$ cat config.mk
export PLATFORM = asap7
export DESIGN_NAME = tcnt_axi_regslice_flat
export DESIGN_NICKNAME = d
export VERILOG_FILES = /design/src/rtl/tcnt_axi_regslice_pkg.sv /design/src/rtl/tcnt_axi_regslice_if.sv /design/src/rtl/tcnt_axi_regslice_stage.sv /design/src/rtl/tcnt_axi_regslice.sv /design/src/flat_wrapper.sv
export SDC_FILE = /design/constraint.sdc
export NUM_CORES = 1
export LEC_CHECK = 0
export BUFFER_PORTS_ARGS = -buffer_cell BUFx2_ASAP7_75t_R
export CELL_PAD_IN_SITES_DETAIL_PLACEMENT = 1
export CELL_PAD_IN_SITES_GLOBAL_PLACEMENT = 1
export CORE_UTILIZATION = 35
export CORNER = TC
export CTS_BUF_LIST = BUFx16f_ASAP7_75t_R
export DETAILED_ROUTE_END_ITERATION = 8
export PLACE_DENSITY = 0.62
export SYNTH_ARGS = -nofsm -noshare
export SYNTH_HDL_FRONTEND = slang
export SYNTH_SLANG_ARGS = --single-unit
export TNS_END_PERCENT = 1
$ cat constraint.sdc
# times in ps, capacitances in fF
create_clock -name aclk -period 331 [get_ports aclk]
set_input_delay 49.65 -clock aclk [delete_from_list [all_inputs] [get_ports aclk]]
set_output_delay 49.65 -clock aclk [all_outputs]
set_load 2 [all_outputs]
$ cat src/rtl/tcnt_axi_regslice_pkg.sv
// Shared types and helpers for the multi-stage AXI channel register slice.
package tcnt_axi_regslice_pkg;

  typedef enum logic [1:0] {
    EMPTY = 2'd0,
    BUSY  = 2'd1,
    FULL  = 2'd2
  } state_e;

  localparam int unsigned MAX_STAGES = 8;

  // Width of the per-stage tap buses; kept at 1 so a single stage still has a legal port.
  function automatic int unsigned f_sv_w(input int unsigned stages);
    return (stages > 1) ? (stages - 1) : 1;
  endfunction

endpackage

$ cat src/rtl/tcnt_axi_regslice_if.sv
// Valid/ready/payload bundle for one AXI channel; master drives valid/payload.
interface tcnt_axi_regslice_if #(
  parameter int unsigned PAYLOAD_W = 64
);
  logic                 valid;
  logic                 ready;
  logic [PAYLOAD_W-1:0] payload;

  modport master (output valid, output payload, input ready);
  modport slave  (input valid, input payload, output ready);
endinterface

$ cat src/rtl/tcnt_axi_regslice_stage.sv
// One two-entry skid stage: every output (valid, ready, payload) comes straight from a flop.
module tcnt_axi_regslice_stage
  import tcnt_axi_regslice_pkg::*;
#(
  parameter int unsigned PAYLOAD_W     = 64,
  parameter bit          RESET_PAYLOAD = 1'b1
) (
  input  logic                 aclk,
  input  logic                 areset,
  input  logic                 i_valid,
  output logic                 o_ready,
  input  logic [PAYLOAD_W-1:0] i_payload,
  output logic                 o_valid,
  input  logic                 i_ready,
  output logic [PAYLOAD_W-1:0] o_payload
);

  state_e               r_state;
  state_e               w_next;
  logic                 r_valid;
  logic                 r_ready;
  logic [PAYLOAD_W-1:0] r_main;
  logic [PAYLOAD_W-1:0] r_skid;
  logic                 w_in_fire;
  logic                 w_out_fire;
  logic                 w_main_from_in;
  logic                 w_main_from_skid;
  logic                 w_skid_from_in;

  assign w_in_fire  = i_valid & r_ready;
  assign w_out_fire = r_valid & i_ready;

  always_comb begin
    w_next           = r_state;
    w_main_from_in   = 1'b0;
    w_main_from_skid = 1'b0;
    w_skid_from_in   = 1'b0;
    case (r_state)
      EMPTY: begin
        if (w_in_fire) begin
          w_next         = BUSY;
          w_main_from_in = 1'b1;
        end
      end
      BUSY: begin
        if (w_in_fire && w_out_fire) begin
          w_main_from_in = 1'b1;
        end else if (w_in_fire) begin
          w_next         = FULL;
          w_skid_from_in = 1'b1;
        end else if (w_out_fire) begin
          w_next = EMPTY;
        end
      end
      FULL: begin
        // r_ready is low here, so only the drain side can move.
        if (w_out_fire) begin
          w_next           = BUSY;
          w_main_from_skid = 1'b1;
        end
      end
      default: w_next = EMPTY;
    endcase
  end

  always_ff @(posedge aclk) begin
    if (areset) begin
      r_state <= EMPTY;
      r_valid <= 1'b0;
      r_ready <= 1'b0;
    end else begin
      r_state <= w_next;
      r_valid <= (w_next != EMPTY);
      r_ready <= (w_next != FULL);
    end
  end

  // Payload only moves on a handshake, so idle-bus X never reaches main.
  always_ff @(posedge aclk) begin
    if (areset && RESET_PAYLOAD) begin
      r_main <= '0;
      r_skid <= '0;
    end else begin
      if (w_main_from_in) begin
        r_main <= i_payload;
      end else if (w_main_from_skid) begin
        r_main <= r_skid;
      end
      if (w_skid_from_in) begin
        r_skid <= i_payload;
      end
    end
  end

  assign o_ready   = r_ready;
  assign o_valid   = r_valid;
  assign o_payload = r_main;

endmodule

$ cat src/rtl/tcnt_axi_regslice.sv
// Cascade of STAGES skid stages on one AXI channel, with intermediate valid/ready taps.
module tcnt_axi_regslice
  import tcnt_axi_regslice_pkg::*;
#(
  parameter int unsigned PAYLOAD_W     = 64,
  parameter int unsigned STAGES        = 2,
  parameter bit          RESET_PAYLOAD = 1'b1
) (
  input  logic                            aclk,
  input  logic                            areset,
  tcnt_axi_regslice_if.slave              s,
  tcnt_axi_regslice_if.master             m,
  output logic [f_sv_w(STAGES)-1:0]       stage_valid,
  output logic [f_sv_w(STAGES)-1:0]       stage_ready
);

  if (STAGES < 1 || STAGES > MAX_STAGES) begin : g_bad_stages
    $error("tcnt_axi_regslice: STAGES must be in 1..%0d", MAX_STAGES);
  end

  // Link i sits between stage i-1 and stage i; link 0 is s, link STAGES is m.
  logic                 w_valid   [0:STAGES];
  logic                 w_ready   [0:STAGES];
  logic [PAYLOAD_W-1:0] w_payload [0:STAGES];

  assign w_valid[0]       = s.valid;
  assign w_payload[0]     = s.payload;
  assign s.ready          = w_ready[0];
  assign m.valid          = w_valid[STAGES];
  assign m.payload        = w_payload[STAGES];
  assign w_ready[STAGES]  = m.ready;

  for (genvar gi = 0; gi < STAGES; gi++) begin : g_stage
    tcnt_axi_regslice_stage #(
      .PAYLOAD_W     (PAYLOAD_W),
      .RESET_PAYLOAD (RESET_PAYLOAD)
    ) u_stage (
      .aclk      (aclk),
      .areset    (areset),
      .i_valid   (w_valid[gi]),
      .o_ready   (w_ready[gi]),
      .i_payload (w_payload[gi]),
      .o_valid   (w_valid[gi+1]),
      .i_ready   (w_ready[gi+1]),
      .o_payload (w_payload[gi+1])
    );
  end

  if (STAGES == 1) begin : g_no_taps
    assign stage_valid = '0;
    assign stage_ready = '0;
  end else begin : g_taps
    for (genvar gi = 0; gi < STAGES - 1; gi++) begin : g_tap
      assign stage_valid[gi] = w_valid[gi+1];
      assign stage_ready[gi] = w_ready[gi+1];
    end
  end

endmodule

$ cat src/flat_wrapper.sv
// flat-port wrapper written by rule: the top's interface ports become plain ports
module tcnt_axi_regslice_flat import tcnt_axi_regslice_pkg::*;
#(
  parameter int unsigned PAYLOAD_W     = 64,
  parameter int unsigned STAGES        = 2,
  parameter bit          RESET_PAYLOAD = 1'b1
)
  (aclk, areset, stage_valid, stage_ready, s_valid, s_payload, s_ready, m_valid, m_payload, m_ready);
  tcnt_axi_regslice_if #(.PAYLOAD_W(PAYLOAD_W)) s_i ();
  tcnt_axi_regslice_if #(.PAYLOAD_W(PAYLOAD_W)) m_i ();
  input  logic aclk;
  input  logic areset;
  output logic [f_sv_w(STAGES)-1:0] stage_valid;
  output logic [f_sv_w(STAGES)-1:0] stage_ready;
  input wire logic [$bits(s_i.valid)-1:0] s_valid;
  input wire logic [$bits(s_i.payload)-1:0] s_payload;
  output wire logic [$bits(s_i.ready)-1:0] s_ready;
  output wire logic [$bits(m_i.valid)-1:0] m_valid;
  output wire logic [$bits(m_i.payload)-1:0] m_payload;
  input wire logic [$bits(m_i.ready)-1:0] m_ready;
  assign s_i.valid = s_valid;
  assign s_i.payload = s_payload;
  assign s_ready = s_i.ready;
  assign m_valid = m_i.valid;
  assign m_payload = m_i.payload;
  assign m_i.ready = m_ready;
  tcnt_axi_regslice #(.PAYLOAD_W(PAYLOAD_W), .STAGES(STAGES), .RESET_PAYLOAD(RESET_PAYLOAD)) u_core (.aclk(aclk), .areset(areset), .s(s_i), .m(m_i), .stage_valid(stage_valid), .stage_ready(stage_ready));
endmodule
* Word level (Yosys, flattened, before mapping)
Index checks and enable logic that the tools add are counted. Widths: inputs -> output; s select.
Storage, ports and cells: register bits after elaboration 264, input bits 68, output and inout port bits 68, logic and storage cells 56
Operators by class: equal/unequal tests 6, mux-type cells 29, bitwise logic cells 3, reduce and logical (&&, ||, !) cells 8
Operator list (count):
- $mux 64 | 4
- $mux 2 | 10
- $pmux 2 s3 | 2
- $mux 1 | 11
- $reduce_bool 2->1 | 4
- $eq 2x1->1 const B | 2
- $eq 2x2->1 const B | 2
- $logic_not 2->1 | 2
- $ne 2x2->1 const B | 2
- $pmux 1 s2 | 2
- $and 1x1->1 | 3
- $logic_and 1x1->1 | 2

* Longest topological paths before layout
Gate-level depths: netlist of run 1.
depth in word-level cells 6, gate-level depth with buffers 7, gate-level depth less buffers 4

* Modules after synthesis
From an unflattened synthesis of run 1, not the netlist that was laid out.
Unflattened totals: cells, all modules 1464, area total of the unflattened synthesis 177.526 µm²
By module, submodules not included:
- tcnt_axi_regslice_stage | instances 2, cells each 732, area each 88.763 µm², sequential area each 38.491 µm²

* Worst setup path after synthesis of run 1
OpenSTA, ideal clock, no wires.
path type register to register, from register u_core.g_stage[1].u_stage.r_ready, to register u_core.g_stage[0].u_stage.r_skid[7], library setup time 20.1 ps, arrival time 240.7 ps, required time 310.9 ps, setup slack 70.2 ps, stages on the path, launching flop included 7, path buffers 2, clock period less this slack 260.8 ps, path through DFFHQNx1 -> NOR2x2 -> OR5x1 -> BUFx6f -> BUFx6f -> NAND2x1 -> OA211x2
On the way: cells in the longest elaborated chain, start to end 4
Ends and longest elaborated chain:
- from (decl) | RTL line tcnt_axi_regslice_stage.sv:21 | logic r_ready;
- from (signal assigned) | RTL line tcnt_axi_regslice_stage.sv:74 | r_ready <= (w_next != FULL);
- $and 1x1->1 | RTL line tcnt_axi_regslice_stage.sv:31 | assign w_out_fire = r_valid & i_ready;
- $logic_and 1x1->1 | RTL line tcnt_axi_regslice_stage.sv:46 | if (w_in_fire && w_out_fire) begin
- $mux 1 | RTL line tcnt_axi_regslice_stage.sv:46
- $mux 1 | RTL line tcnt_axi_regslice_stage.sv:38 | case (r_state)
- to (signal assigned) | RTL line tcnt_axi_regslice_stage.sv:90 | r_skid <= i_payload;
- to (decl) | RTL line tcnt_axi_regslice_stage.sv:23 | logic [PAYLOAD_W-1:0] r_skid;
No other way between the ends. A chain may end at the register's enable or synchronous reset.

* Final worst setup path of run 1
from register u_core.g_stage[0].u_stage.r_state[1], to register u_core.g_stage[0].u_stage.r_skid[3]
On the way: cells in the longest elaborated chain, start to end 2
Ends and longest elaborated chain:
- from (decl) | RTL line tcnt_axi_regslice_stage.sv:18 | state_e r_state;
- from (signal assigned) | RTL line tcnt_axi_regslice_stage.sv:72 | r_state <= w_next;
- $eq 2x1->1 | RTL line tcnt_axi_regslice_stage.sv:38
- $mux 1 | RTL line tcnt_axi_regslice_stage.sv:38
No other way between the ends.

==> results of run 1 <==
[power by group through the flow]
stage	Combinational, mW	Sequential (mW)	Clock, mW
after floorplan	0.126	1.04	0
after global placement	0.159	1.05	0
after detailed placement	0.159	1.05	0
after CTS	0.160	1.02	0.734
after global routing	0.168	1.02	0.758
final	0.158	1.02	0.722
[Yosys cell counts (7+ instances only)]
| cell type | number | area, sq um |
|---|---|---|
| AO32x1 | 128 | 14.9 |
| INVx1 | 75 | 3.28 |
| DFFHQNx1 | 264 | 77.0 |
| BUFx2 | 84 | 6.12 |
| AND3x1 | 66 | 5.77 |
| OA21x2 | 7 | 0.714 |
| AOI211x1 | 65 | 11.4 |
| AND2x2 | 69 | 6.04 |
| BUFx6f | 9 | 1.31 |
| BUFx3 | 26 | 2.27 |
| NOR2x1 | 68 | 5.95 |
| OA211x2 | 65 | 7.58 |
| NAND2x1 | 323 | 28.3 |
[metrics by stage]
step	setup slack, ps	cell area [sq um]	utilization, %
after floorplan	70.2	172	-
after global placement	41.1	182	37.5
after detailed placement	38.4	182	37.5
after CTS	36.6	188	38.8
after global routing	24.4	188	38.8
final	30.7	188	38.8
[worst max path at each step]
stage	startpoint	end	slack [ps]	cells past startpoint
5_1_grt	u_core.g_stage[0].u_stage.r_state[1]$_SDFF_PP0_	u_core.g_stage[0].u_stage.r_skid[17]$_SDFFE_PP0P_	24	5
3_5_place_dp	u_core.g_stage[0].u_stage.r_state[1]$_SDFF_PP0_	u_core.g_stage[0].u_stage.r_skid[13]$_SDFFE_PP0P_	38	5
3_3_place_gp	u_core.g_stage[0].u_stage.r_state[1]$_SDFF_PP0_	u_core.g_stage[0].u_stage.r_skid[8]$_SDFFE_PP0P_	41	5
4_1_cts	u_core.g_stage[0].u_stage.r_state[1]$_SDFF_PP0_	u_core.g_stage[0].u_stage.r_skid[16]$_SDFFE_PP0P_	37	5
2_1_floorplan	u_core.g_stage[1].u_stage.o_ready$_SDFF_PP0_	u_core.g_stage[0].u_stage.r_skid[7]$_SDFFE_PP0P_	70	6
6_report	u_core.g_stage[0].u_stage.r_state[1]$_SDFF_PP0_	u_core.g_stage[0].u_stage.r_skid[3]$_SDFFE_PP0P_	31	5
[worst max-delay path: cells and delay by family, from the launching register on]
kind	cells	cell delay, ps
AND/OR/NAND/NOR	2	91
buffers and inverters	2	72
flip-flops	1	66
AO/OA/AOI/OAI	1	29
[flip-flops by register name, summed over array words and instances (netlist names)]
register,flops
u_core.g_stage.u_stage.o_ready,2
u_core.g_stage.u_stage.o_payload,128
u_core.g_stage.u_stage.o_valid,2
u_core.g_stage.u_stage.r_skid,128
u_core.g_stage.u_stage.r_state,4
[layer usage]
metal / up-vias / global-route usage (%) / share of wire [%]
M5: 0 / 1.91 / 3.4
M2: 6461 / 18.9 / 43
M1: 4471 / - / -
M3: 422 / 16.2 / 48
M6: 0 / 0 / 0
M4: 110 / 1.55 / 5.4
M7: - / 0 / 0
[area by class of cell]
cell class,instances,area share (%)
multi-input combinational,806,43.8
sequential,264,41.0
timing repair buffer,166,7.57
clock buffer,18,3.07
tap,162,2.51
inverter,75,1.76
clock inverter,9,0.279
[cell usage in the layout (no fill, tap or decap), types with 16 or more instances in the layout]
cell type  Yosys  layout
INVx1         75      76
NAND2x1      323     323
BUFx6f         9      16
BUFx2         84     134
OA211x2       65      65
AO32x1       128     128
NOR2x1        68      68
DFFHQNx1     264     264
AOI211x1      65      65
AND2x2        69      69
AND3x1        66      66
BUFx16f        0      18
[cells by family after synthesis]
group | after synthesis | share of synthesized area (%)
and+or+nand+nor | 534 | 27.2
AOI/OAI and AO/OA | 271 | 20.5
DFF | 264 | 44.7
buffers and inverters | 194 | 7.54
xor gates and xnor gates | 1 | 0.0931
==> run summary, run 1 <==
grt ovf: 0
area of all sequential standard cells: 77.0 sq um
first-pass GRT wire length: 6.05 mm
DIE WIDTH: 24.2 um
Hold Path Class: primary input to flip-flop
cell count after placement: 1473
HPWL Detailed: 2.38 mm
Worst setup SP type: flip-flop
Arr. time, crit path: 354 ps
R2R depth: 5
wl on M2: 1.68 mm
Ports: 136
Final period util: 90.7%
Peak VDD IR: 0.00330 V
CTS max path bufs: 3
hold_ws: 9.42 ps
Seq/Total Area, Yosys: 44.7%
via count: 11500
synthesized cell area: 172 sq um
Critical R2R Launch: u_core.g_stage[0].u_stage.r_state[1]$_SDFF_PP0_
Main synth FF type: DFFHQNx1
Ys Warns: 1
cts repair resizes: 0
Multi-input gate area: 82.4 sq um
final std cells w/o fill: 1500
area grow syn2layout: 9.04%
crit path kind: flip-flop to flip-flop
drt total wl: 3.90 mm
DR WL M3: 1.88 mm
FFs w/ async S/R, synth: 0%
switching power: 455 uW
worst-margin pin slew: 186 ps
max-cap viol count: 0
fraction of layout cells with a size suffix above 1: 25.1%
reg2reg end: u_core.g_stage[0].u_stage.r_skid[3]$_SDFFE_PP0P_
count of cell types in the netlist: 24
clock tree sinks: 264
DIE AREA: 585 sq um
hold_buf cts: 0
CTS root buf: BUFx16f
DRT Pass-1 Iters: 4
sw frac: 24.0%
Routed Antenna Nets: 0
GRT Total Usage: 7.94%
final worst path period need: 300 ps
port bufs: 135
Reg power frac: 53.6%
status: finished, final reports clean
Vias/cell: 7.64
CP Max Fanout: 52
CP max-delay cell: OR5x1
Cells after Synth: 1264
flops & latches, synth: 264
Die Y: 24.2 um
Synthesized Nets: 1332
Lkg Pwr: 174 nW
Req. time, crit path: 385 ps
Final Wtd Congestion: 0.533
Hold Vio Cnt, Final: 0
crit-path max cell delay: 69 ps
fillers: 2728
Setup Skew: 6.79 ps
Slew headroom: 42.0%
sum of negative setup slack: 0 ps
H-tree depth: 1
Synth Area per Inst: 0.136 sq um
Comb pwr share: 8.4%
pwr/cell area: 10100 nW/um^2
Worst-path clk slew: 16 ps
DRT iter0 DRCs: 266
Endpoint, Worst Hold: u_core.g_stage[1].u_stage.o_ready$_SDFF_PP0_
Slew Limit Fails: 0
Fmax: 3.33 GHz
setup violators final: 0
cts bufs inserted: 16
vias in the first global route: 11100
Internal: 1.44 mW
Core ar.: 484 sq um
critical path endpoint category: flip-flop
TritonCTS clock tree: built
Pwr Total: 1.90 mW
Clock Latency Late Sink: 70 ps
Clock power frac: 38.1%
Hold Startpoint: m_ready
Initial Util: 35.6%
Min-Delay Path Depth: 3
pin count of the biggest net entering global routing: 70
# diodes: 0
DR WL/cell: 2.60 um
CP cell instances: INVx1 -> OR5x1 -> BUFx24 -> NAND2x1 -> OA211x2
DRC viols: 0
Core Rows: 81
r2r setup slk: 31 ps
RSZ-0062 raised after global routing: false
Final nets: 1397
M4 WL: 212 um
Post CTS Setup Buffer Count: 0
Note: power is estimated with default switching activity, not from simulation.
==> run 2: changes to the inputs <==
--- a/config.mk
+++ b/config.mk
@@ -13,6 +13,7 @@
 export CTS_BUF_LIST = BUFx16f_ASAP7_75t_R
 export DETAILED_ROUTE_END_ITERATION = 8
 export PLACE_DENSITY = 0.62
+export RECOVER_POWER = 25
 export SYNTH_ARGS = -nofsm -noshare
 export SYNTH_HDL_FRONTEND = slang
 export SYNTH_SLANG_ARGS = --single-unit
==> run summary, run 2 (synthesized netlist as in run 1, its figures left out) <==
RSZ-0062 raised after global routing: false
cts repair resizes: 0 (unchanged)
Internal: 1.44 mW (about the same)
pwr/cell area: 10100 nW/um^2 (about the same)
Initial Util: 35.6% (unchanged)
Ports: 136 (unchanged)
CP cell instances: INVx1 -> OR5x1 -> BUFx24 -> NAND2x1 -> OA211x2
Largest delay share family, worst path: simple AND/OR/NAND/NOR gates
CP Buf/Inv Count: 2 (unchanged)
status: finished, final reports clean
grt ovf: 0 (unchanged)
Vias/cell: 7.64 (about the same)
max-cap viol count: 0 (unchanged)
Clock Latency Late Sink: 70 ps (about the same)
Slew Limit Fails: 0 (unchanged)
GRT Total Usage: 7.94% (unchanged)
first-pass GRT wire length: 6.05 mm (unchanged)
H-tree depth: 1 (unchanged)
Slew headroom: 42.0% (unchanged)
setup violators final: 0 (unchanged)
Routed Antenna Nets: 0 (unchanged)
most frequent cells in the layout: NAND2x1, DFFHQNx1, BUFx2, AO32x1, INVx1
via count: 11500 (-0.0087%)
CTS root buf: BUFx16f
area of all sequential standard cells: 77.0 sq um (unchanged)
area grow syn2layout: 8.95% (about the same)
Pwr Total: 1.89 mW (about the same)
DRT iter0 DRCs: 266 (unchanged)
fraction of layout cells with a size suffix above 1: 25.1% (unchanged)
port bufs: 135 (unchanged)
Multi-input gate area: 82.4 sq um (unchanged)
Lkg Pwr: 173 nW (-0.26%)
crit-path max cell delay: 69 ps (about the same)
drt total wl: 3.90 mm (unchanged)
worst-margin pin slew: 186 ps (unchanged)
pin count of the biggest net entering global routing: 70 (unchanged)
Die Y: 24.2 um (unchanged)
HPWL Detailed: 2.38 mm (unchanged)
Core ar.: 484 sq um (unchanged)
sum of negative setup slack: 0 ps (unchanged)
Comb pwr share: 8.3% (about the same)
CTS max path bufs: 3 (unchanged)
crit path kind: flip-flop to flip-flop
Final Wtd Congestion: 0.533 (unchanged)
Reg power frac: 53.6% (about the same)
Final nets: 1397 (unchanged)
clock tree sinks: 264 (unchanged)
# diodes: 0 (unchanged)
fillers: 2727 (-0.037%)
Peak VDD IR: 0.00330 V (about the same)
Hold Vio Cnt, Final: 0 (unchanged)
Arr. time, crit path: 354 ps (about the same)
CP Max Fanout: 52 (unchanged)
Post CTS Setup Buffer Count: 0 (unchanged)
DRT Pass-1 Iters: 4 (unchanged)
Worst-path clk slew: 16 ps (about the same)
Req. time, crit path: 385 ps (about the same)
TritonCTS clock tree: built
Worst setup SP type: flip-flop
Setup Skew: 6.79 ps (+0.0000600 ps)
switching power: 455 uW (about the same)
DIE AREA: 585 sq um (unchanged)
most common cell after layout, fill and taps aside: NAND2x1
CP max-delay cell: OR5x1
final worst path period need: 300 ps (+0.196 ps)
DIE WIDTH: 24.2 um (unchanged)
critical path endpoint category: flip-flop
cts bufs inserted: 16 (unchanged)
sw frac: 24.0% (about the same)
DRC viols: 0 (unchanged)
vias in the first global route: 11100 (unchanged)
DR WL/cell: 2.60 um (unchanged)
Final period util: 90.8% (about the same)
Clock power frac: 38.1% (about the same)
Hold Path Class: primary input to flip-flop
Core Rows: 81 (unchanged)
hold_buf cts: 0 (unchanged)
Fmax: 3.33 GHz (about the same)
run 2: layout make-up:
class                           count  area share (%)
Multi-Input combinational cell    806            43.9
Sequential cell                   264            41.0
Timing Repair Buffer              166            7.50
Clock buffer                       18            3.08
Tap cell                          162            2.52
Inverter                           75            1.76
Clock inverter                      9           0.280
run 2: layer usage:
metal	share of wire [%]	vias to the layer above	routed length (um)	track usage, %
M1	-	4471	-	-
M2	43	6458	1680	18.9
M3	48	424	1870	16.2
M4	5.5	110	213	1.55
M5	3.4	0	131	1.91
M6	0	0	0	0
M7	0	-	0	0
run 2: worst register-to-register path, stage by stage, from the launching register on:
cell      delay [ps]
DFFHQNx1          67
INVx1             29
OR5x1             70
BUFx24            45
NAND2x1           45
OA211x2           29
run 2: final timing paths:
check	cells past startpoint	slack [ps]	start	endpoint
worst max-delay path	5	31	u_core.g_stage[0].u_stage.r_state[1]$_SDFF_PP0_	u_core.g_stage[0].u_stage.r_skid[3]$_SDFFE_PP0P_
worst min-delay path	3	9	m_ready	u_core.g_stage[1].u_stage.o_ready$_SDFF_PP0_
worst max register to register	5	31	u_core.g_stage[0].u_stage.r_state[1]$_SDFF_PP0_	u_core.g_stage[0].u_stage.r_skid[3]$_SDFFE_PP0P_
worst min register to register	1	60	u_core.g_stage[1].u_stage.r_skid[40]$_SDFFE_PP0P_	u_core.g_stage[1].u_stage.r_skid[40]$_SDFFE_PP0P_
run 2: power groups by stage:
| stage | clock (mW) | combinational, mW | sequential, mW |
|---|---|---|---|
| floorplan | 0 | 0.126 | 1.04 |
| global placement | 0 | 0.159 | 1.05 |
| detailed placement | 0 | 0.159 | 1.05 |
| CTS | 0.734 | 0.160 | 1.02 |
| global route | 0.758 | 0.167 | 1.02 |
| finish | 0.722 | 0.158 | 1.02 |
run 2: stage by stage:
step	std cells	worst slack (ps)	util, %	hold WS (ps)	instance area, sq um
finish	1500	30.5	38.8	9.38	188
detailed placement	1473	38.4	37.5	60.1	182
global route	1500	18.6	38.8	6.02	188
CTS	1500	36.6	38.8	4.52	188
floorplan	1264	70.2	-	58.8	172
global placement	1473	41.1	37.5	60.3	182
==> run 3: changes to the inputs <==
--- a/config.mk
+++ b/config.mk
@@ -12,6 +12,7 @@
 export CORNER = TC
 export CTS_BUF_LIST = BUFx16f_ASAP7_75t_R
 export DETAILED_ROUTE_END_ITERATION = 8
+export MAX_ROUTING_LAYER = M5
 export PLACE_DENSITY = 0.62
 export RECOVER_POWER = 25
 export SYNTH_ARGS = -nofsm -noshare
==> run summary, run 3 (synthesized netlist as in run 1, its figures left out) <==
status: finished, final reports clean
Place WS: 40.6 ps (+2.23 ps)
Ports: 136 (unchanged)
critical path endpoint category: flip-flop
setup violators final: 0 (unchanged)
DIE AREA: 585 sq um (unchanged)
Final Wtd Congestion: 0.575 (+7.9%)
area grow syn2layout: 9.14%
CTS max path bufs: 3 (unchanged)
Hold Startpoint: m_ready
crit path kind: flip-flop to flip-flop
CP max-delay cell: OR5x1
vias in the first global route: 11200 (+0.55%)
Design Area, Final: 188 sq um (+0.17%)
Critical R2R Launch: u_core.g_stage[0].u_stage.r_state[1]$_SDFF_PP0_
Req. time, crit path: 387 ps (+2 ps)
crit-path max cell delay: 70 ps (about the same)
pwr/cell area: 10100 nW/um^2 (+0.35%)
max-cap viol count: 0 (unchanged)
R2R depth: 5 (unchanged)
hold_buf cts: 0 (unchanged)
Fmax: 3.28 GHz (-1.5%)
Vias/cell: 7.58 (-0.80%)
DRC viols: 0 (unchanged)
HPWL Detailed: 2.38 mm (+0.13%)
first-pass GRT wire length: 6.08 mm (+0.45%)
CTS root buf: BUFx16f
DRT Pass-1 Iters: 4 (unchanged)
most frequent cells in the layout: NAND2x1, DFFHQNx1, BUFx2, AO32x1, INVx1
Routed Antenna Nets: 0 (unchanged)
CP Max Fanout: 48 (-7.7%)
DIE WIDTH: 24.2 um (unchanged)
pin count of the biggest net entering global routing: 73 (+4.3%)
Core ar.: 484 sq um (unchanged)
Worst-path clk slew: 16 ps (about the same)
DRT iter0 DRCs: 215 (-19%)
Post CTS Setup Buffer Count: 0 (unchanged)
H-tree depth: 1 (unchanged)
Final nets: 1397 (unchanged)
clock tree sinks: 264 (unchanged)
M3 usage: 16.7% (+0.47 points)
via count: 11400 (-0.67%)
Peak VDD IR: 0.00401 V (+22%)
fraction of layout cells with a size suffix above 1: 25.1% (+0.037 points)
M4 Use GR: 1.71% (+0.16 points)
Lkg Pwr: 173 nW (about the same)
setup ws final: 25.8 ps (-4.69 ps)
TritonCTS clock tree: built
GRT Total Usage: 10.4% (+2.4 points)
Clock Latency Late Sink: 70 ps (about the same)
# diodes: 0 (unchanged)
worst-margin pin slew: 163 ps (-22.5 ps)
port bufs: 135 (unchanged)
Min-Delay Path Depth: 3 (unchanged)
Setup Skew: 6.49 ps (-0.302 ps)
Global Route M2 Usage: 18.5% (-0.45 points)
Worst setup SP type: flip-flop
grt ovf: 0 (unchanged)
final worst path period need: 305 ps (+4.69 ps)
Arr. time, crit path: 361 ps (+7 ps)
CP cell instances: INVx1 -> OR5x1 -> BUFx24 -> NAND2x1 -> OA211x2
Hold Vio Cnt, Final: 0 (unchanged)
Slew headroom: 49.0% (+7.0 points)
Initial Util: 35.6% (unchanged)
Endpoint, Worst Hold: u_core.g_stage[1].u_stage.o_ready$_SDFF_PP0_
RSZ-0062 raised after global routing: false
most common cell after layout, fill and taps aside: NAND2x1
reg2reg end: u_core.g_stage[0].u_stage.r_skid[48]$_SDFFE_PP0P_
Slew Limit Fails: 0 (unchanged)
hold_ws: 8.02 ps (-1.35 ps)
Final period util: 92.2% (+1.4 points)
drt total wl: 3.90 mm (about the same)
Core Rows: 81 (unchanged)
Hold Path Class: primary input to flip-flop
most used routing layer: M2
cts bufs inserted: 17 (+1)
Die Y: 24.2 um (unchanged)
Finished Core Util: 38.8% (+0.066 points)
sum of negative setup slack: 0 ps (unchanged)
cts repair resizes: 0 (unchanged)
r2r setup slk: 26 ps (-5 ps)
Area after DPL: 182 sq um (about the same)
DR WL/cell: 2.60 um (about the same)
[run 3: cell count changes in the layout (fill, tap and decap cells not counted)]
cell / change
CKINVDCx16: +1
BUFx6f: -1
BUFx3: -2
BUFx2: +1
INVx8: +1
BUFx16f: -1
INVx2: +1
INVx1: +1
BUFx10: +1
[run 3: report_power, final]
| part | leakage [nW] | switching [mW] | internal (mW) |
|---|---|---|---|
| Sequential | 58.1 | 0.0270 | 0.989 |
| Clock | 9.85 | 0.359 | 0.372 |
| Combinational | 105 | 0.0879 | 0.0699 |
| Total | 173 | 0.474 | 1.43 |
[run 3: worst max path at each step]
| stage | startpoint | to | slack [ps] | depth (start not counted) |
|---|---|---|---|---|
| detailed placement | u_core.g_stage[0].u_stage.r_state[1]$_SDFF_PP0_ | u_core.g_stage[0].u_stage.r_skid[4]$_SDFFE_PP0P_ | 41 | 5 |
| floorplan | u_core.g_stage[1].u_stage.o_ready$_SDFF_PP0_ | u_core.g_stage[0].u_stage.r_skid[7]$_SDFFE_PP0P_ | 70 | 6 |
| finish | u_core.g_stage[0].u_stage.r_state[1]$_SDFF_PP0_ | u_core.g_stage[0].u_stage.r_skid[48]$_SDFFE_PP0P_ | 26 | 5 |
| CTS | u_core.g_stage[0].u_stage.r_state[1]$_SDFF_PP0_ | u_core.g_stage[0].u_stage.r_skid[52]$_SDFFE_PP0P_ | 40 | 5 |
| global placement | u_core.g_stage[0].u_stage.r_state[1]$_SDFF_PP0_ | u_core.g_stage[0].u_stage.r_skid[16]$_SDFFE_PP0P_ | 45 | 5 |
| global route | u_core.g_stage[0].u_stage.o_valid$_SDFF_PP0_ | u_core.g_stage[0].u_stage.o_payload[48]$_SDFFE_PP0P_ | 15 | 6 |
[run 3: stage by stage]
stage	instances	power (mW)
finish	1502	1.90
global route	1502	1.95
CTS	1502	1.92
detailed placement	1472	1.21
global placement	1472	1.21
floorplan	1264	1.17
[run 3: area by class of cell]
type | instances | area [sq um]
flip-flops and latches | 264 | 77.0
clock buffers | 17 | 5.45
inverters | 75 | 3.31
clock inverters | 13 | 1.21
multi-input cells | 806 | 82.4
fillers | 2767 | 296
well taps | 162 | 4.72
repair buffers | 165 | 14.0
[run 3: worst max-delay path: cells and delay by family (launching register included)]
family / cells / cell delay, ps
AOI/OAI and AO/OA: 1 / 30
buffers and inverters: 2 / 71
and+or+nand+nor: 2 / 94
DFF: 1 / 66
[run 3: metal layers]
layer  part of all wire [%]  routed length [um]
M7                        0                   0
M6                        0                   0
M5                      3.1                 122
M4                      5.8                 225
M3                       49                1900
M2                       42                1660
